Note: the PDK is modified. The flow below ran on IHP SG13G2 with a modified .lib file, in which the cells' delays, pin capacitances and power were randomly rescaled. The results are therefore not those of the original IHP SG13G2. The other PDK files (.lef, .gds, wire RC) are unchanged.

**config.mk**
```make
export PLATFORM = ihp-sg13g2
export DESIGN_NAME = alu_cmd_encoder
export DESIGN_NICKNAME = d
export VERILOG_FILES = /design/src/rtl/alu_cmd_encoder_pkg.sv /design/src/rtl/alu_cmd_encoder_rr_arbiter_4.sv /design/src/rtl/alu_cmd_encoder.sv
export SDC_FILE = /design/constraint.sdc
export NUM_CORES = 1
export LEC_CHECK = 0
export BUFFER_PORTS_ARGS = -buffer_cell sg13g2_buf_4
export CORE_ASPECT_RATIO = 0.8
export CORE_MARGIN = 20
export CORE_UTILIZATION = 35
export CTS_CLUSTER_DIAMETER = 40
export DETAILED_ROUTE_END_ITERATION = 12
export HOLD_SLACK_MARGIN = 0.08
export LIB_FILES = /design/modified/sg13g2_stdcell_typ_1p20V_25C.lib
export PLACE_DENSITY = 0.63
export SLEW_MARGIN = 20
export SYNTH_ARGS = -nofsm -noshare
export SYNTH_HDL_FRONTEND = slang
export SYNTH_SLANG_ARGS = --single-unit
export TNS_END_PERCENT = 10
```
**constraint.sdc**
```tcl
create_clock -name CLK -period 0.8 [get_ports CLK]
set_input_delay 0.12 -clock CLK [delete_from_list [all_inputs] [get_ports CLK]]
set_output_delay 0.12 -clock CLK [all_outputs]
set_load 0.005 [all_outputs]
```
**src/rtl/alu_cmd_encoder_pkg.sv**
```systemverilog
// Shared definitions for the ALU command-issue path: lane indices, ALU_FUN
// unit-select codes and FSM state encoding. Decoder_Unit uses the same codes.
package alu_cmd_encoder_pkg;

  localparam int NUM_LANES = 4;

  // Requestor lane indices; the ALU_FUN code of a command equals its lane index.
  localparam logic [1:0] LANE_ARITH = 2'd0;
  localparam logic [1:0] LANE_LOGIC = 2'd1;
  localparam logic [1:0] LANE_CMP   = 2'd2;
  localparam logic [1:0] LANE_SHIFT = 2'd3;

  // ALU_FUN unit-select codes as seen by the ALU front end.
  typedef enum logic [1:0] {
    FUN_ARITH = 2'b00,
    FUN_LOGIC = 2'b01,
    FUN_CMP   = 2'b10,
    FUN_SHIFT = 2'b11
  } alu_fun_e;

  // Command-holding FSM states.
  typedef enum logic {
    ST_IDLE = 1'b0,
    ST_HOLD = 1'b1
  } state_e;

  // One-hot lane mask for a binary lane index.
  function automatic logic [3:0] lane_onehot(input logic [1:0] idx);
    logic [3:0] mask;
    case (idx)
      2'd0:    mask = 4'b0001;
      2'd1:    mask = 4'b0010;
      2'd2:    mask = 4'b0100;
      2'd3:    mask = 4'b1000;
      default: mask = 4'b0000;
    endcase
    return mask;
  endfunction

endpackage

```
**src/rtl/alu_cmd_encoder_rr_arbiter_4.sv**
```systemverilog
// Four-lane round-robin arbiter. Purely combinational: the search starts at
// lane (last_i + 1) mod 4 and proceeds upward with wrap, so the lane served
// most recently has the lowest priority on the next capture.
module rr_arbiter_4
  import alu_cmd_encoder_pkg::*;
(
  input  logic [3:0] req_i,
  input  logic [1:0] last_i,
  output logic [3:0] gnt_o,
  output logic [1:0] idx_o,
  output logic       any_o
);

  logic [1:0] cand_s;
  logic       found_s;

  // Rotating priority search: first asserted lane after the last winner.
  always_comb begin
    gnt_o   = 4'b0000;
    idx_o   = 2'b00;
    found_s = 1'b0;
    cand_s  = last_i;
    for (int k = 0; k < NUM_LANES; k++) begin
      cand_s = last_i + 2'(k + 1);
      if (!found_s && req_i[cand_s]) begin
        found_s = 1'b1;
        idx_o   = cand_s;
        gnt_o   = lane_onehot(cand_s);
      end else begin
        found_s = found_s;
      end
    end
    any_o = found_s;
  end

endmodule

```
**src/rtl/alu_cmd_encoder.sv**
```systemverilog
// Command-issue side of the ALU function bus. Arbitrates four requestor lanes
// round-robin, encodes the winner into ALU_FUN plus a sub-op, and holds one
// registered command until the ALU accepts it with CMD_Ready.
module alu_cmd_encoder
  import alu_cmd_encoder_pkg::*;
#(
  parameter int OP_W  = 2,
  parameter int CNT_W = 8
) (
  input  logic                CLK,
  input  logic                RST,
  input  logic [3:0]          REQ,
  input  logic [4*OP_W-1:0]   OP_IN,
  output logic [3:0]          GNT,
  output logic [1:0]          ALU_FUN,
  output logic [OP_W-1:0]     ALU_OP,
  output logic                CMD_Valid,
  input  logic                CMD_Ready,
  output logic [CNT_W-1:0]    ISSUE_CNT
);

  // Registered state and its next-state values.
  state_e             state_q, state_d;
  logic [1:0]         last_q,  last_d;
  logic [3:0]         gnt_q,   gnt_d;
  logic [1:0]         fun_q,   fun_d;
  logic [OP_W-1:0]    op_q,    op_d;
  logic               valid_q, valid_d;
  logic [CNT_W-1:0]   cnt_q,   cnt_d;

  // Arbiter results and handshake qualifiers.
  logic [3:0]         arb_gnt_s;
  logic [1:0]         arb_idx_s;
  logic               arb_any_s;
  logic [OP_W-1:0]    op_sel_s;
  logic               accept_s;
  logic               capture_s;

  rr_arbiter_4 u_arb (
    .req_i  (REQ),
    .last_i (last_q),
    .gnt_o  (arb_gnt_s),
    .idx_o  (arb_idx_s),
    .any_o  (arb_any_s)
  );

  // Pick the sub-op belonging to the lane the arbiter would grant.
  always_comb begin
    op_sel_s = {OP_W{1'b0}};
    case (arb_idx_s)
      LANE_ARITH: op_sel_s = OP_IN[0*OP_W +: OP_W];
      LANE_LOGIC: op_sel_s = OP_IN[1*OP_W +: OP_W];
      LANE_CMP:   op_sel_s = OP_IN[2*OP_W +: OP_W];
      LANE_SHIFT: op_sel_s = OP_IN[3*OP_W +: OP_W];
      default:    op_sel_s = {OP_W{1'b0}};
    endcase
  end

  // FSM next state: capture in IDLE on any request, or in HOLD on the accept
  // edge (back-to-back issue); otherwise hold the command under backpressure.
  always_comb begin
    state_d   = state_q;
    last_d    = last_q;
    gnt_d     = 4'b0000;
    fun_d     = fun_q;
    op_d      = op_q;
    valid_d   = valid_q;
    accept_s  = 1'b0;
    capture_s = 1'b0;

    case (state_q)
      ST_IDLE: begin
        valid_d = 1'b0;
        if (arb_any_s) begin
          capture_s = 1'b1;
        end else begin
          state_d = ST_IDLE;
        end
      end
      ST_HOLD: begin
        if (CMD_Ready) begin
          accept_s = 1'b1;
          if (arb_any_s) begin
            capture_s = 1'b1;
          end else begin
            state_d = ST_IDLE;
            valid_d = 1'b0;
          end
        end else begin
          // Backpressure: command, pointer and requests all frozen.
          state_d = ST_HOLD;
        end
      end
      default: begin
        state_d = ST_IDLE;
        valid_d = 1'b0;
      end
    endcase

    if (capture_s) begin
      state_d = ST_HOLD;
      valid_d = 1'b1;
      gnt_d   = arb_gnt_s;
      fun_d   = arb_idx_s;
      op_d    = op_sel_s;
      last_d  = arb_idx_s;
    end else begin
      gnt_d = 4'b0000;
    end
  end

  // Issued-command counter: one step per accepted command, wraps silently.
  always_comb begin
    if (accept_s) begin
      cnt_d = cnt_q + {{(CNT_W-1){1'b0}}, 1'b1};
    end else begin
      cnt_d = cnt_q;
    end
  end

  // State and output registers; reset drops any held command immediately.
  always_ff @(posedge CLK or posedge RST) begin
    if (RST) begin
      state_q <= ST_IDLE;
      last_q  <= LANE_SHIFT;
      gnt_q   <= 4'b0000;
      fun_q   <= FUN_ARITH;
      op_q    <= {OP_W{1'b0}};
      valid_q <= 1'b0;
      cnt_q   <= {CNT_W{1'b0}};
    end else begin
      state_q <= state_d;
      last_q  <= last_d;
      gnt_q   <= gnt_d;
      fun_q   <= fun_d;
      op_q    <= op_d;
      valid_q <= valid_d;
      cnt_q   <= cnt_d;
    end
  end

  assign GNT       = gnt_q;
  assign ALU_FUN   = fun_q;
  assign ALU_OP    = op_q;
  assign CMD_Valid = valid_q;
  assign ISSUE_CNT = cnt_q;

endmodule

```
**ihp-sg13g2_excerpts/config.mk**
```make
# Excerpt of ihp-sg13g2/config.mk
# A value set with ?= is a default, which the design's own settings replace.
export DONT_USE_CELLS += \
sg13g2_lgcp_1 \
sg13g2_sighold \
sg13g2_slgcp_1 \
sg13g2_dfrbp_2
export IO_PLACER_V ?= Metal2
export IO_PLACER_H ?= Metal3
export CORE_MARGIN ?= 17.5
export PLACE_DENSITY ?= 0.65
export MIN_ROUTING_LAYER    ?= Metal2
export MAX_ROUTING_LAYER    ?= Metal5
```
**ihp-sg13g2_excerpts/tech.lef**
```lef
# Excerpt of ihp-sg13g2/lef/sg13g2_tech.lef
LAYER Metal2
  TYPE ROUTING ;
  DIRECTION VERTICAL ;
  PITCH 0.48 ;
  WIDTH 0.20 ;
END Metal2
LAYER Metal3
  TYPE ROUTING ;
  DIRECTION HORIZONTAL ;
  PITCH 0.42 ;
  WIDTH 0.20 ;
END Metal3
LAYER Metal4
  TYPE ROUTING ;
  DIRECTION VERTICAL ;
  PITCH 0.48 ;
  WIDTH 0.20 ;
END Metal4
LAYER Metal5
  TYPE ROUTING ;
  DIRECTION HORIZONTAL ;
  PITCH 0.42 ;
  WIDTH 0.20 ;
END Metal5
# Excerpt of ihp-sg13g2/lef/sg13g2_stdcell.lef
SITE CoreSite
  CLASS CORE ;
  SIZE 0.48 BY 3.78 ;
END CoreSite
```
**ihp-sg13g2_excerpts/setRC.tcl**
```tcl
# Excerpt of ihp-sg13g2/setRC.tcl
# Resistance in kohm and capacitance in pF, per um of wire. Final timing uses extracted values instead.
set_layer_rc -layer Metal2 -resistance 2.53519E-03 -capacitance 1.69121E-04
set_layer_rc -layer Metal3 -resistance 1.54329E-03 -capacitance 1.82832E-04
set_layer_rc -layer Metal4 -resistance 6.31424E-04 -capacitance 1.66454E-04
set_layer_rc -layer Metal5 -resistance 6.84051E-04 -capacitance 8.57431E-05
set_wire_rc -signal -resistance 2.07259E-03 -capacitance 1.73072E-04
set_wire_rc -clock -resistance 2.48603E-03 -capacitance 1.44812E-04
```
**ihp-sg13g2_excerpts/modified/cells.lib**
```liberty
/* modified .lib: these are not the original PDK's values */
/* An excerpt, not the whole library; the values are the modified ones that the flow read. It holds,
   for a selection of cell families, the type with the most instances after synthesis of run 1. It
   also covers part of the worst setup path after layout of run 1. Delay tables are given for some
   arcs of that path, cut to the rows and columns near its slews and loads. Of an arc's conditions,
   only those that set its delay on the path are kept. Further tables are examples, with their first
   few index points only. Everything else is left out. */
/* /design/modified/sg13g2_stdcell_typ_1p20V_25C.lib (modified) */
library (sg13g2_stdcell_typ_1p20V_25C) {
  delay_model : table_lookup;
  capacitive_load_unit (1,pf);
  leakage_power_unit : "1pW";
  time_unit : "1ns";
  voltage_unit : "1V";
  input_threshold_pct_fall : 50;
  input_threshold_pct_rise : 50;
  nom_voltage : 1.2;
  output_threshold_pct_fall : 50;
  output_threshold_pct_rise : 50;
  slew_lower_threshold_pct_fall : 20;
  slew_lower_threshold_pct_rise : 20;
  slew_upper_threshold_pct_fall : 80;
  slew_upper_threshold_pct_rise : 80;
  power_lut_template (POWER_7x7ds1) {
    variable_1 : input_transition_time;
    variable_2 : total_output_net_capacitance;
  }
  lu_table_template (TIMING_DELAY_7x7ds1) {
    variable_1 : input_net_transition;
    variable_2 : total_output_net_capacitance;
  }
  power_lut_template (passive_POWER_7x1ds1) {
    variable_1 : input_transition_time;
  }
  cell (sg13g2_a22oi_1) {
    area : 10.8486;
    cell_leakage_power : 87.485;
    pin (Y) {
      direction : "output";
      function : "!((A1*A2)+(B1*B2))";
      timing () {
        related_pin : "A1";
        timing_sense : negative_unate;
        timing_type : combinational;
        cell_rise (TIMING_DELAY_7x7ds1) {
          index_1 ("0.0186, 0.0966, 0.174");
          index_2 ("0.001, 0.0234, 0.039");
          values ( \
            "0.0546161, 0.187406, 0.278498", \
            "0.0828483, 0.221045, 0.312514", \
            "0.099637, 0.249045, 0.341333" \
          );
        }
      }
      internal_power () {
        related_pin : "B2";
        rise_power (POWER_7x7ds1) {
          index_1 ("0.0186, 0.0966, 0.174");
          index_2 ("0.001, 0.0234, 0.039");
          values ( \
            "0.00225358, 0.00246638, 0.0024561", \
            "0.00202296, 0.00226946, 0.00232207", \
            "0.0020686, 0.00225255, 0.00224512" \
          );
        }
      }
    }
    pin (A1) {
      direction : "input";
      capacitance : 0.00304154;
    }
    pin (A2) {
      direction : "input";
      capacitance : 0.00303378;
    }
    pin (B1) {
      direction : "input";
      capacitance : 0.00297711;
    }
    pin (B2) {
      direction : "input";
      capacitance : 0.00295508;
    }
  }
  cell (sg13g2_and2_1) {
    area : 9.072;
    cell_leakage_power : 74.3094;
    pin (X) {
      direction : "output";
      function : "(A*B)";
    }
    pin (A) {
      direction : "input";
      capacitance : 0.00223745;
    }
    pin (B) {
      direction : "input";
      capacitance : 0.00223179;
    }
  }
  cell (sg13g2_and4_1) {
    area : 14.5152;
    pin (X) {
      direction : "output";
      function : "(A*B*C*D)";
      timing () {
        related_pin : "D";
        timing_sense : positive_unate;
        timing_type : combinational;
        cell_rise (TIMING_DELAY_7x7ds1) {
          index_1 ("0.0186, 0.0966");
          index_2 ("0.001, 0.0234");
          values ( \
            "0.118719, 0.189138", \
            "0.142476, 0.213221" \
          );
        }
      }
    }
    pin (A) {
      direction : "input";
      capacitance : 0.0020854;
    }
    pin (B) {
      direction : "input";
      capacitance : 0.0021963;
    }
    pin (C) {
      direction : "input";
      capacitance : 0.00219225;
    }
    pin (D) {
      direction : "input";
      capacitance : 0.00219925;
    }
  }
  cell (sg13g2_buf_2) {
    area : 9.072;
    cell_leakage_power : 123.451;
    pin (X) {
      direction : "output";
      function : "A";
      timing () {
        related_pin : "A";
        timing_sense : positive_unate;
        timing_type : combinational;
        cell_rise (TIMING_DELAY_7x7ds1) {
          index_1 ("0.0186, 0.0966");
          index_2 ("0.001, 0.0468, 0.078");
          values ( \
            "0.0342017, 0.0769832, 0.10368", \
            "0.0570401, 0.100481, 0.127148" \
          );
        }
      }
    }
    pin (A) {
      direction : "input";
      capacitance : 0.0028288;
    }
  }
  cell (sg13g2_dfrbpq_1) {
    area : 48.9888;
    cell_leakage_power : 326.73;
    pin (Q) {
      direction : "output";
      function : "IQ";
      timing () {
        related_pin : "CLK";
        timing_sense : non_unate;
        timing_type : rising_edge;
        cell_rise (TIMING_DELAY_7x7ds1) {
          index_1 ("0.0186, 0.0966, 0.174");
          index_2 ("0.001, 0.0234, 0.039");
          values ( \
            "0.0937872, 0.132934, 0.158923", \
            "0.11633, 0.155821, 0.18188", \
            "0.131731, 0.17115, 0.197203" \
          );
        }
      }
    }
    pin (CLK) {
      direction : "input";
      capacitance : 0.00254811;
      internal_power () {
        rise_power (passive_POWER_7x1ds1) {
          index_1 ("0.0186, 0.0966, 0.174");
          values ( \
            "0.0079537, 0.00767556, 0.00769457" \
          );
        }
      }
    }
    pin (D) {
      direction : "input";
      capacitance : 0.00130605;
    }
    pin (RESET_B) {
      direction : "input";
      capacitance : 0.00467973;
    }
    ff (IQ,IQN) {
      clear : "RESET_B'";
      clocked_on : "CLK";
      next_state : "D";
    }
  }
  cell (sg13g2_inv_1) {
    area : 5.4432;
    cell_leakage_power : 35.2818;
    pin (Y) {
      direction : "output";
      function : "!(A)";
      timing () {
        related_pin : "A";
        timing_sense : negative_unate;
        timing_type : combinational;
        cell_rise (TIMING_DELAY_7x7ds1) {
          index_1 ("0.0186, 0.0966");
          index_2 ("0.001, 0.0234");
          values ( \
            "0.0111049, 0.0458443", \
            "0.02151, 0.0687847" \
          );
        }
      }
    }
    pin (A) {
      direction : "input";
      capacitance : 0.0028101;
    }
  }
  cell (sg13g2_mux2_1) {
    area : 18.144;
    cell_leakage_power : 194.608;
    pin (X) {
      direction : "output";
      function : "(!S*A0)+(S*A1)";
      timing () {
        related_pin : "A0";
        timing_sense : positive_unate;
        timing_type : combinational;
        cell_rise (TIMING_DELAY_7x7ds1) {
          index_1 ("0.0186, 0.0966");
          index_2 ("0.001, 0.0234, 0.039");
          values ( \
            "0.0443246, 0.0839456, 0.10885", \
            "0.0642493, 0.104057, 0.129016" \
          );
        }
      }
    }
    pin (A0) {
      direction : "input";
      capacitance : 0.00289177;
    }
    pin (A1) {
      direction : "input";
      capacitance : 0.00299999;
    }
    pin (S) {
      direction : "input";
      capacitance : 0.00525232;
    }
  }
  cell (sg13g2_nand2_1) {
    area : 7.2576;
    cell_leakage_power : 77.1833;
    pin (Y) {
      direction : "output";
      function : "!(A*B)";
    }
    pin (A) {
      direction : "input";
      capacitance : 0.0024819;
    }
    pin (B) {
      direction : "input";
      capacitance : 0.00256118;
    }
  }
  cell (sg13g2_nand3_1) {
    area : 9.072;
    pin (Y) {
      direction : "output";
      function : "!(A*B*C)";
      timing () {
        related_pin : "C";
        timing_sense : negative_unate;
        timing_type : combinational;
        cell_fall (TIMING_DELAY_7x7ds1) {
          index_1 ("0.0186, 0.0966");
          index_2 ("0.001, 0.0234");
          values ( \
            "0.0588656, 0.198288", \
            "0.0853797, 0.230476" \
          );
        }
      }
    }
    pin (A) {
      direction : "input";
      capacitance : 0.0024766;
    }
    pin (B) {
      direction : "input";
      capacitance : 0.00258816;
    }
    pin (C) {
      direction : "input";
      capacitance : 0.00256209;
    }
  }
  cell (sg13g2_nor2_2) {
    area : 10.8864;
    pin (Y) {
      direction : "output";
      function : "!(A+B)";
      timing () {
        related_pin : "B";
        timing_sense : negative_unate;
        timing_type : combinational;
        cell_rise (TIMING_DELAY_7x7ds1) {
          index_1 ("0.0186, 0.0966, 0.174");
          index_2 ("0.001, 0.0234");
          values ( \
            "0.0170835, 0.0546245", \
            "0.0283717, 0.0732831", \
            "0.0341803, 0.0888872" \
          );
        }
      }
    }
    pin (A) {
      direction : "input";
      capacitance : 0.00731218;
    }
    pin (B) {
      direction : "input";
      capacitance : 0.00706144;
    }
  }
  cell (sg13g2_nor2b_1) {
    area : 9.072;
    cell_leakage_power : 96.3909;
    pin (Y) {
      direction : "output";
      function : "!(A+!B_N)";
    }
    pin (A) {
      direction : "input";
      capacitance : 0.00368358;
    }
    pin (B_N) {
      direction : "input";
      capacitance : 0.00285507;
    }
  }
  cell (sg13g2_o21ai_1) {
    area : 9.072;
    cell_leakage_power : 121.574;
    pin (Y) {
      direction : "output";
      function : "!((A1+A2)*B1)";
      timing () {
        related_pin : "A1";
        timing_sense : negative_unate;
        timing_type : combinational;
        cell_rise (TIMING_DELAY_7x7ds1) {
          index_1 ("0.0186, 0.0966");
          index_2 ("0.001, 0.0234, 0.039");
          values ( \
            "0.046789, 0.156539, 0.231689", \
            "0.0667438, 0.179222, 0.25457" \
          );
        }
      }
    }
    pin (A1) {
      direction : "input";
      capacitance : 0.00313554;
    }
    pin (A2) {
      direction : "input";
      capacitance : 0.00310676;
    }
    pin (B1) {
      direction : "input";
      capacitance : 0.00298496;
    }
  }
  cell (sg13g2_or2_1) {
    area : 9.072;
    cell_leakage_power : 60.8944;
    pin (X) {
      direction : "output";
      function : "(A+B)";
      timing () {
        related_pin : "A";
        timing_sense : positive_unate;
        timing_type : combinational;
        cell_rise (TIMING_DELAY_7x7ds1) {
          index_1 ("0.0186, 0.0966, 0.174");
          index_2 ("0.001, 0.0234, 0.039");
          values ( \
            "0.0383294, 0.0831919, 0.112726", \
            "0.0636007, 0.108819, 0.13839", \
            "0.079898, 0.125708, 0.15525" \
          );
        }
      }
    }
    pin (A) {
      direction : "input";
      capacitance : 0.00244406;
    }
    pin (B) {
      direction : "input";
      capacitance : 0.00227415;
    }
  }
  cell (sg13g2_xnor2_1) {
    area : 14.5152;
    cell_leakage_power : 138.285;
    pin (Y) {
      direction : "output";
      function : "!(A^B)";
      timing () {
        related_pin : "B";
        timing_sense : positive_unate;
        timing_type : combinational;
        when : "A";
        cell_fall (TIMING_DELAY_7x7ds1) {
          index_1 ("0.0186, 0.0966");
          index_2 ("0.001, 0.0234, 0.039");
          values ( \
            "0.0690623, 0.156662, 0.21774", \
            "0.0997997, 0.189716, 0.251004" \
          );
        }
      }
      internal_power () {
        related_pin : "B";
        rise_power (POWER_7x7ds1) {
          index_1 ("0.0186, 0.0966, 0.174");
          index_2 ("0.001, 0.0234");
          values ( \
            "0.00914786, 0.00910984", \
            "0.00876009, 0.00894139", \
            "0.00876651, 0.00895742" \
          );
        }
      }
    }
    pin (A) {
      direction : "input";
      capacitance : 0.00494718;
    }
    pin (B) {
      direction : "input";
      capacitance : 0.00447771;
    }
  }
}
```
The following results are with the modified .lib, not the original.
## The excerpt's cells in the synthesized netlist of run 1

Cells by type:

| cell | count | area of all instances (um2) |
|---|---|---|
| dfrbpq_1 | 20 | 979.8 |
| inv_1 | 10 | 54.4 |
| a22oi_1 | 7 | 75.9 |
| nor2b_1 | 7 | 63.5 |
| xnor2_1 | 6 | 87.1 |
| nand2_1 | 6 | 43.5 |
| and2_1 | 4 | 36.3 |
| nand3_1 | 3 | 27.2 |
| o21ai_1 | 3 | 27.2 |
| buf_2 | 2 | 18.1 |
| mux2_1 | 1 | 18.1 |
| and4_1 | 1 | 14.5 |
| nor2_2 | 1 | 10.9 |
| or2_1 | 1 | 9.1 |
| types not in the excerpt (8) | 31 | 315.7 |
| all cells | 103 | 1,781.5 |

## Worst setup path after layout of run 1, arc by arc

Extracted parasitics: loads include the wires, and delays are computed at the effective capacitance, not at the whole load.

- Path kind: register to register
- Launch clock arrival: 0.1096 ns

Arcs:

| cell | arc | edges | wire delay to the input (ns) | slew at the input (ns) | load (pF) | arc delay (ns) |
|---|---|---|---|---|---|---|
| dfrbpq_1 | CLK -> Q | rise -> rise | 0.0000 | 0.0233 | 0.0170 | 0.1230 |
| and4_1 | D -> X | rise -> rise | 0.0001 | 0.0462 | 0.0065 | 0.1444 |
| nand3_1 | C -> Y | rise -> fall | 0.0000 | 0.0431 | 0.0140 | 0.1494 |
| nor2_2 | B -> Y | fall -> rise | 0.0001 | 0.1416 | 0.0115 | 0.0555 |
| nand3_1 | C -> Y | rise -> fall | 0.0001 | 0.0451 | 0.0048 | 0.0919 |
| xnor2_1 | B -> Y | fall -> fall | 0.0000 | 0.0688 | 0.0017 | 0.0918 |

- Arrival: 0.7659 ns
- Data required time: 0.8374 ns
- Slack: 0.0714 ns

The following results are with the modified .lib, not the original.
==> results.toml, run 1 <==
[sta]
timing.fmax_mhz = 1373
layout_setup_ws_ns = 0.07143
setup_viol = 0
fanout_violations = 0
post-route-period-util_pct = 91.07
worst_slew_pin_slew_ns = 0.1416
finalHoldViolCount = 0
timing.final.crit_period_ns = 0.7286
timing.slew.headroom_pct = 94.35
hold_ws_ns = 0.1377
finalMaxSlewViolations = 0
finalClockSkew_ns = 0.002401
rsz0062_at_grt = "false"
setup_tns_ns = 0

[cts]
clock-sinks = 20
numCtsBuffers = 5
cts_tree = "built"
post-cts-setup-buffer-count = 0
worst_setup_hold_path_clk_slew_ns = 0.02
cts-root-buf = "buf_4"
clk_path_buf_depth = 2
later_pin_clock_latency_in_the_skew_report_ns = 0.11
htree_num_levels = 2
hold_buffers = 0

[place]
finalWeightedCongestion = 0.4763
placedCellCount = 141
preCtsSetupSlack_ns = 0.03470
port-buffer-count = 31
hpwl_mm = 2.862
detailed_place.area_mm2 = 0.002279

[detailed_routing]
first_pass_iters = 4
drc = 0
ant_nets = 0
routed_via_density = 5.795
totalWireLength_mm = 3.478
wl_per_cell_um = 23.82
num_vias = 846
drt_first_iter_violations = 70

[worst_setup_path]
crit_path_cell_trace = "and4_1 > nand3_1 > nor2_2 > nand3_1 > xnor2_1"
path_delay_family = "simple AND/OR/NAND/NOR gates"
worst_ep_required_time_ns = 0.84
crit_fanout = 4
crit_arrival_ns = 0.77
path_common_cell = "nand3_1"
cp.buffers_inverters = 0
cpMaxStageDelayCell = "nand3_1"
critical_path_class = "reg2reg"
critical_path.endpoint_type = "register"
critPathLaunchType = "register"
max_stage_delay_ns = 0.15

[logic_synthesis]
synthDominantCellAreaShare_pct = 55.00
synth_comb_area_leader = "simple AND/OR/NAND/NOR gates"
synth.yosys.warnings = 1
synth_area_leaders = "dfrbpq_1 (55%), xnor2_1 (4.9%), a22oi_1 (4.3%)"
simple_gate_share_of_the_synthesized_area_pct = 18.03
proportion_of_synthesized_chip_area_in_sequential_cells_pct = 55.00
post_synth_xor_area_fraction_pct = 6.518
mappedNetlistNets = 118
synth_top_cell_by_area = "dfrbpq_1"
synth-compound-area-share_pct = 14.55
synthesis.area_per_instance_um2 = 17.30
synthMuxAreaShare_pct = 1.018
yosys_register_bits = 20
synth_cell_types = 22
synth_cells = 103
area_of_the_mapped_netlist_mm2 = 0.001782

[global_routing]
grt_use_total_pct = 4.268
number_of_global_route_vias_before_repair = 940
grt_start_max_net_pins = 9
global_route.overflow_total = 0
grt_antenna_before_repair = 0
wire_length_of_the_first_global_routing_pass_mm = 5.673

[cells_and_area]
layoutNonFillerInstCount = 146
final_net_count = 163
final_layout_size_suffix_gt1_share_pct = 26.71
layout_commonest_cell = "buf_4"
fin_area_mm2 = 0.002357
insertedDiodeCount = 0
sequential_cell_area_um2 = 979.8
postLayoutCoreUtil_pct = 49.20
num-fill-cells = 288
mostFrequentLayoutCells = "buf_4 (36), dfrbpq_1 (20), inv_1 (10), buf_1 (10)"
synthToLayoutAreaGrowth_pct = 32.28
multi_input_area_um2 = 718.5

[floorplanning]
num_tap_cells = 0
die_w_um = 119.8
core_mm2 = 0.004790
ioPinCount = 32
floorplan_row_count = 16
initial_utilization_pct = 37.20
die-area_mm2 = 0.01243
die_height_um = 103.8

[worst_hold_path]
worst_hold_path_type = "in2reg"

[power_and_ir_drop]
worst_ir_drop_vdd_v = 0.005344
power.total_mw = 2.472
p_leak_nw = 113.3
power.density_mw_per_mm2 = 1049

[flow_run]
maxCapViolations = 0

[status]
run_status = "complete, no violations"
worst reg2reg max path, delay by kind of cell, from the launching register on:
family / cells / stage delay [ns]
flops: 1 / 0.12
xor+xnor: 1 / 0.09
simple gates: 4 / 0.44
state kept, by name, summed over array words and instances (netlist names):
name       flops
ISSUE_CNT      8
GNT            4
ALU_FUN        2
ALU_OP         2
last_q         2
CMD_Valid      1
state_q        1
synth_stat cells:
master	n
and4_1	1
nor2_1	6
a21oi_1	5
xor2_1	2
a22oi_1	7
or2_1	1
nor2_2	1
xnor2_1	6
dfrbpq_1	20
o21ai_1	3
nand2b_1	4
nand2_1	6
nor2b_1	7
mux2_1	1
inv_1	10
nor3_1	4
buf_1	2
a21o_1	3
buf_2	2
and2_1	4
a221oi_1	5
nand3_1	3
path summary, 6_finish.rpt:
check / startpoint / endpoint / slack [ns] / depth (start not counted)
setup / recovery: state_q / ISSUE_CNT[7] / 0.07 / 5
max in group asynchronous: RST / last_q[0] / 0.48 / 3
setup reg to reg: state_q / ISSUE_CNT[7] / 0.07 / 5
min in group asynchronous: RST / ISSUE_CNT[2] / 0.17 / 2
hold / removal: REQ[0] / GNT[0] / 0.14 / 3
hold reg to reg: ISSUE_CNT[7] / ISSUE_CNT[7] / 0.18 / 1
layer usage:
layer	global-route usage (%)	wire length [um]	vias up
Metal5	0	0	-
Metal1	-	-	456
Metal2	11.66	2017	384
Metal4	0	13	0
Metal3	6.108	1447	6
where the power goes:
part / total, mW / switching [mW] / internal (mW)
Sequential: 1.35 / 0.140 / 1.21
Combinational: 0.690 / 0.265 / 0.426
Clock: 0.433 / 0.207 / 0.225
Total: 2.47 / 0.612 / 1.86
cell families (layout without fill, tap and decap cells):
kind of cell              after synthesis  after routing
xor gates and xnor gates                8              8
muxes                                   1              1
AOI/OAI and AO/OA                      23             23
and+or+nand+nor                        37             37
DFF                                    20             20
buffers and inverters                  14             57
cell type report:
class / count / share of cell area (%)
multi-input combinational: 69 / 30.48
clock buffer: 5 / 3.079
sequential: 20 / 41.57
inverter: 10 / 2.309
timing repair buffer: 42 / 22.56
what timing repair did:
action,CTS,global route
endpoints found under the hold margin,0,0
setup endpoints to repair,0,1
gates resized for setup,0,2
Power figures use the tool's default switching activity.
==> inputs of run 2 (changes only) <==
Settings changed: CELL_PAD_IN_SITES_DETAIL_PLACEMENT set to 1, CELL_PAD_IN_SITES_GLOBAL_PLACEMENT set to 1, PLACE_DENSITY 0.63 to 0.77.
The following results are with the modified .lib, not the original.
==> results.toml, run 2 (synthesis results as in run 1) <==
[status]
run_status = "complete, no violations"

[floorplanning]
num_tap_cells = 0
floorplan_row_count = 16
core_mm2 = 0.004790
initial_utilization_pct = 37.20
die_height_um = 103.8
die-area_mm2 = 0.01243
ioPinCount = 32
die_w_um = 119.8

[cells_and_area]
synthToLayoutAreaGrowth_pct = 33.71
layout_commonest_cell = "buf_4"
num-fill-cells = 337
final_layout_size_suffix_gt1_share_pct = 28.38
layoutNonFillerInstCount = 148
insertedDiodeCount = 0
multi_input_area_um2 = 718.5
sequential_cell_area_um2 = 983.4
largest_reg_flops = 8
final_net_count = 165
mostFrequentLayoutCells = "buf_4 (37), dfrbpq_1 (18), buf_1 (11)"

[cts]
hold_buffers = 0
htree_num_levels = 2
cts-root-buf = "buf_4"
numCtsBuffers = 5
worst_setup_hold_path_clk_slew_ns = 0.02
later_pin_clock_latency_in_the_skew_report_ns = 0.11
clk_path_buf_depth = 2
clock-sinks = 20
cts_tree = "built"

[worst_hold_path]
worst_hold_path_type = "in2reg"

[worst_setup_path]
crit_arrival_ns = 0.76
cp-startpoint = "state_q"
crit_fanout = 4
setup.worst_path.end = "ISSUE_CNT[7]"
regToRegSetupSlack_ns = 0.07
critical_path.endpoint_type = "register"
critical_register_to_register_path_startpoint = "state_q"
worst_ep_required_time_ns = 0.84
critPathLaunchType = "register"
crit-reg2reg-capture = "ISSUE_CNT[7]"
critical_path_class = "reg2reg"
worstRegToRegCells = 6

[detailed_routing]
num_vias = 863
drt_first_iter_violations = 26
ant_nets = 0
routed_via_density = 5.831
first_pass_iters = 4
totalWireLength_mm = 3.845
drc = 0
wl_per_cell_um = 25.98

[sta]
finalMaxSlewViolations = 0
worst_slew_pin_slew_ns = 0.1312
timing.fmax_mhz = 1379
setup_viol = 0
timing.final.crit_period_ns = 0.7251
fanout_violations = 0
finalClockSkew_ns = 0.002246
setup_tns_ns = 0
hold_ws_ns = 0.1624
timing.slew.headroom_pct = 94.77
finalHoldViolCount = 0
post-route-period-util_pct = 90.64
rsz0062_at_grt = "false"

[power_and_ir_drop]
p_leak_nw = 102.6
power.internal_mw = 1.868
power.density_mw_per_mm2 = 1047
netSwitchingPower_mw = 0.6273
worst_ir_drop_vdd_v = 0.003858
clock_group_share_of_total_power_pct = 17.1
switching_power_share_of_the_total_pct = 25.14
power.combinational.fraction_pct = 28.1
sequentialPowerShare_pct = 54.8

[global_routing]
grt_use_total_pct = 4.610
number_of_global_route_vias_before_repair = 980
global_route.overflow_total = 0
wire_length_of_the_first_global_routing_pass_mm = 6.271
grt_start_max_net_pins = 9
grt_antenna_before_repair = 0

[flow_run]
maxCapViolations = 0

[place]
placedCellCount = 142
hpwl_mm = 3.147
finalWeightedCongestion = 0.5518
port-buffer-count = 31
==> run 2: final cells by class <==
cell class / count / share of cell area (%)
Clock buffer: 5 / 3.046
Multi-Input combinational cell: 69 / 30.16
Sequential cell: 20 / 41.28
Inverter: 10 / 2.285
Timing Repair Buffer: 44 / 23.23
==> run 2: worst min-delay path by stage <==
| stage | cells past startpoint | startpoint | slack, ns | end |
|---|---|---|---|---|
| 3_3_place_gp | 1 | ISSUE_CNT[7] | 0.18 | ISSUE_CNT[7] |
| 3_5_place_dp | 2 | ALU_FUN[0] | 0.18 | ALU_FUN[0] |
| 6_report | 3 | CMD_Ready | 0.16 | ISSUE_CNT[0] |
| 5_1_grt | 3 | CMD_Ready | 0.17 | ISSUE_CNT[0] |
| 4_1_cts | 3 | CMD_Ready | 0.16 | ISSUE_CNT[0] |
| 2_1_floorplan | 2 | ALU_FUN[0] | 0.17 | ALU_FUN[0] |
==> run 2: worst max-delay path, cell delays in order (launching register included) <==
cell,delay (ns)
dfrbpq_1,0.12
and4_1,0.15
nand3_1,0.09
buf_1,0.06
nor2_2,0.04
nand3_1,0.09
xnor2_1,0.10
==> run 2: per-layer routing <==
layer	vias up	GRT usage [%]	part of all wire [%]	wire (um)
Metal1	458	-	-	-
Metal2	399	12.01	58	2225
Metal3	6	7.043	42	1613
Metal4	0	0	0.16	6
Metal5	-	0	0	0
==> run 2: through the flow <==
step                area (um^2)  setup WS, ns  power [mW]  utilization, %
finish                     2382       0.07489       2.495           49.73
global route               2382     0.0006688       2.656           49.73
CTS                        2368       0.02598       2.517           49.43
detailed placement         2295       0.02433       2.077           47.92
global placement           2295       0.05236       2.037           47.92
floorplan                  1782        0.1051       1.631               -
==> run 2: repair_timing <==
action / in CTS / in global routing
hold endpoints to repair: 0 / 0
endpoints found under the setup margin: 0 / 3
setup buffers: 0 / 1
gates resized for setup: 0 / 3
==> run 2: power by group through the flow <==
stage	sequential, mW	clock (mW)	combinational (mW)
2_1_floorplan	1.32	0	0.310
3_3_place_gp	1.36	0	0.682
3_5_place_dp	1.37	0	0.709
4_1_cts	1.37	0.438	0.714
5_1_grt	1.39	0.478	0.784
6_report	1.37	0.426	0.702
==> inputs of run 3 (changes only) <==
Settings changed: PLACE_DENSITY 0.77 to 0.75, SYNTH_HIERARCHICAL set to 1.
The following results are with the modified .lib, not the original.
==> results.toml, run 3 <==
[detailed_routing]
wl_per_cell_um = 26.59
first_pass_iters = 4
num_vias = 809
ant_nets = 0
detailed_routing_wirelength_on_metal2_mm = 2.147
routed_via_density = 5.779
drc = 0
metal4_wirelength_um = 18
drt_first_iter_violations = 19
totalWireLength_mm = 3.723
metal3_wirelength_mm = 1.557

[power_and_ir_drop]
p_leak_nw = 107.7
worst_ir_drop_vdd_v = 0.007965
power.density_mw_per_mm2 = 1162

[sta]
timing.fmax_mhz = 1367
rsz0062_at_grt = "false"
post-route-period-util_pct = 91.42
setup_viol = 0
hold_ws_ns = 0.1595
fanout_violations = 0
finalClockSkew_ns = 0.002555
finalHoldViolCount = 0
timing.final.crit_period_ns = 0.7313
timing.slew.headroom_pct = 93.53
setup_tns_ns = 0
worst_slew_pin_slew_ns = 0.1623
finalMaxSlewViolations = 0

[floorplanning]
initial_utilization_pct = 37.91
die_height_um = 105.0
core_mm2 = 0.004877
die_w_um = 121.3
die-area_mm2 = 0.01273
num_tap_cells = 0
ioPinCount = 32
floorplan_row_count = 16

[cells_and_area]
final_net_count = 157
postLayoutCoreUtil_pct = 49.40
largest_reg_flops = 8
layout_commonest_cell = "buf_4"
mostFrequentLayoutCells = "buf_4 (36), dfrbpq_1 (20), inv_1 (9)"
fin_area_mm2 = 0.002410
num-fill-cells = 326
synthToLayoutAreaGrowth_pct = 30.32
final_layout_size_suffix_gt1_share_pct = 29.29
insertedDiodeCount = 0

[cts]
hold_buffers = 0
numCtsBuffers = 5
cts_tree = "built"
htree_num_levels = 2
worst_setup_hold_path_clk_slew_ns = 0.02
cts-root-buf = "buf_4"
clk_path_buf_depth = 2
later_pin_clock_latency_in_the_skew_report_ns = 0.11
clock-sinks = 20

[logic_synthesis]
synth_cell_types = 26
synth-compound-area-share_pct = 10.69
post_synth_xor_area_fraction_pct = 6.281
yosys_register_bits = 20
synth.yosys.warnings = 4
synth.top_cells.by_count = "dfrbpq_1 (20), inv_1 (10), nand2_1 (8), mux2_1 (6), xnor2_1 (6)"
synthesis.area_per_instance_um2 = 18.87
synthDominantCellAreaShare_pct = 52.99
synthMuxAreaShare_pct = 10.01
area_of_the_mapped_netlist_mm2 = 0.001849
synth_area_leaders = "dfrbpq_1 (53%), mux2_1 (5.9%), xnor2_1 (4.7%)"
synth_cells = 98
synth_top_cell_by_area = "dfrbpq_1"
proportion_of_synthesized_chip_area_in_sequential_cells_pct = 52.99
leading_cell_type_by_number_of_instances_after_synthesis = "dfrbpq_1"
mappedNetlistNets = 113
synth_comb_area_leader = "simple AND/OR/NAND/NOR gates"
simple_gate_share_of_the_synthesized_area_pct = 15.41
ys.flop_type = "dfrbpq_1"

[worst_setup_path]
crit_fanout = 6
cpMaxStageDelayCell = "mux4_1"
critical_path.endpoint_type = "register"
crit_path_cell_trace = "inv_2 > nand2b_2 > a21oi_1 > a221oi_1 > buf_2 > mux4_1 > mux2_1"
critPathLaunchType = "register"
crit_arrival_ns = 0.77
worst_ep_required_time_ns = 0.84
critical_path_class = "reg2reg"
max_stage_delay_ns = 0.12

[worst_hold_path]
worst_hold_path_type = "in2reg"

[flow_run]
maxCapViolations = 0

[global_routing]
grt_start_max_net_pins = 9
number_of_global_route_vias_before_repair = 910
grt_use_total_pct = 4.422
global_route.overflow_total = 0
wire_length_of_the_first_global_routing_pass_mm = 5.983
grt_antenna_before_repair = 0

[status]
run_status = "complete, no violations"

[place]
finalWeightedCongestion = 0.4718
hpwl_mm = 3.020
port-buffer-count = 31
detailed_place.area_mm2 = 0.002326
## run 3: worst max-delay path: cells and delay by family (launching register included)
kind | cells | cell delay, ns
mux | 2 | 0.18
compound gates | 2 | 0.16
flops | 1 | 0.11
buf+inv | 2 | 0.11
simple gates | 1 | 0.10
## run 3: timing repair
action | in CTS | in global routing
gates resized for setup | 0 | 2
setup endpoints to repair | 0 | 2
setup buffers | 0 | 1
## run 3: metrics by stage
| step | cells | setup slack (ns) | total power [mW] |
|---|---|---|---|
| after floorplan | 98 | -0.08514 | 1.868 |
| after global placement | 134 | 0.04227 | 2.349 |
| after detailed placement | 134 | 0.01611 | 2.379 |
| after CTS | 139 | 0.01012 | 2.832 |
| after global routing | 140 | 0.005627 | 2.989 |
| final | 140 | 0.06867 | 2.800 |
## run 3: cells by family (layout without fill, tap and decap cells)
kind of cell | count (synthesis) | after routing
simple gates | 31 | 31
flops | 20 | 20
compound gates | 18 | 18
buf+inv | 13 | 55
xor+xnor | 8 | 8
mux | 8 | 8
## run 3: area by class of cell
type / count / area [um^2] / area share, %
clock buffers: 5 / 72.58 / 3.012
inverters: 10 / 56.25 / 2.334
multi-input cells: 65 / 783.8 / 32.53
flip-flops and latches: 20 / 979.8 / 40.66
repair buffers: 40 / 517.1 / 21.46
## run 3: metal layers
metal	vias to the layer above	GRT usage, %	share of wire, %
Metal1	439	-	-
Metal2	368	11.54	58
Metal3	2	6.721	42
Metal4	0	0	0.48
Metal5	-	0	0
## run 3: worst paths after layout
| kind | startpoint | endpoint | depth (start not counted) | slack (ns) |
|---|---|---|---|---|
| setup / recovery | last_q[0] | ALU_OP[1] | 7 | 0.07 |
| hold / removal | CMD_Ready | ISSUE_CNT[0] | 3 | 0.16 |
| setup reg to reg | last_q[0] | ALU_OP[1] | 7 | 0.07 |
| hold reg to reg | ALU_FUN[1] | ALU_FUN[1] | 1 | 0.18 |
| max in group asynchronous | RST | ISSUE_CNT[1] | 3 | 0.47 |
| min in group asynchronous | RST | ALU_OP[1] | 2 | 0.18 |
## run 3: where the power goes
group,internal [mW],switching [mW]
registers,1.27,0.155
logic,0.596,0.349
clock network,0.225,0.209
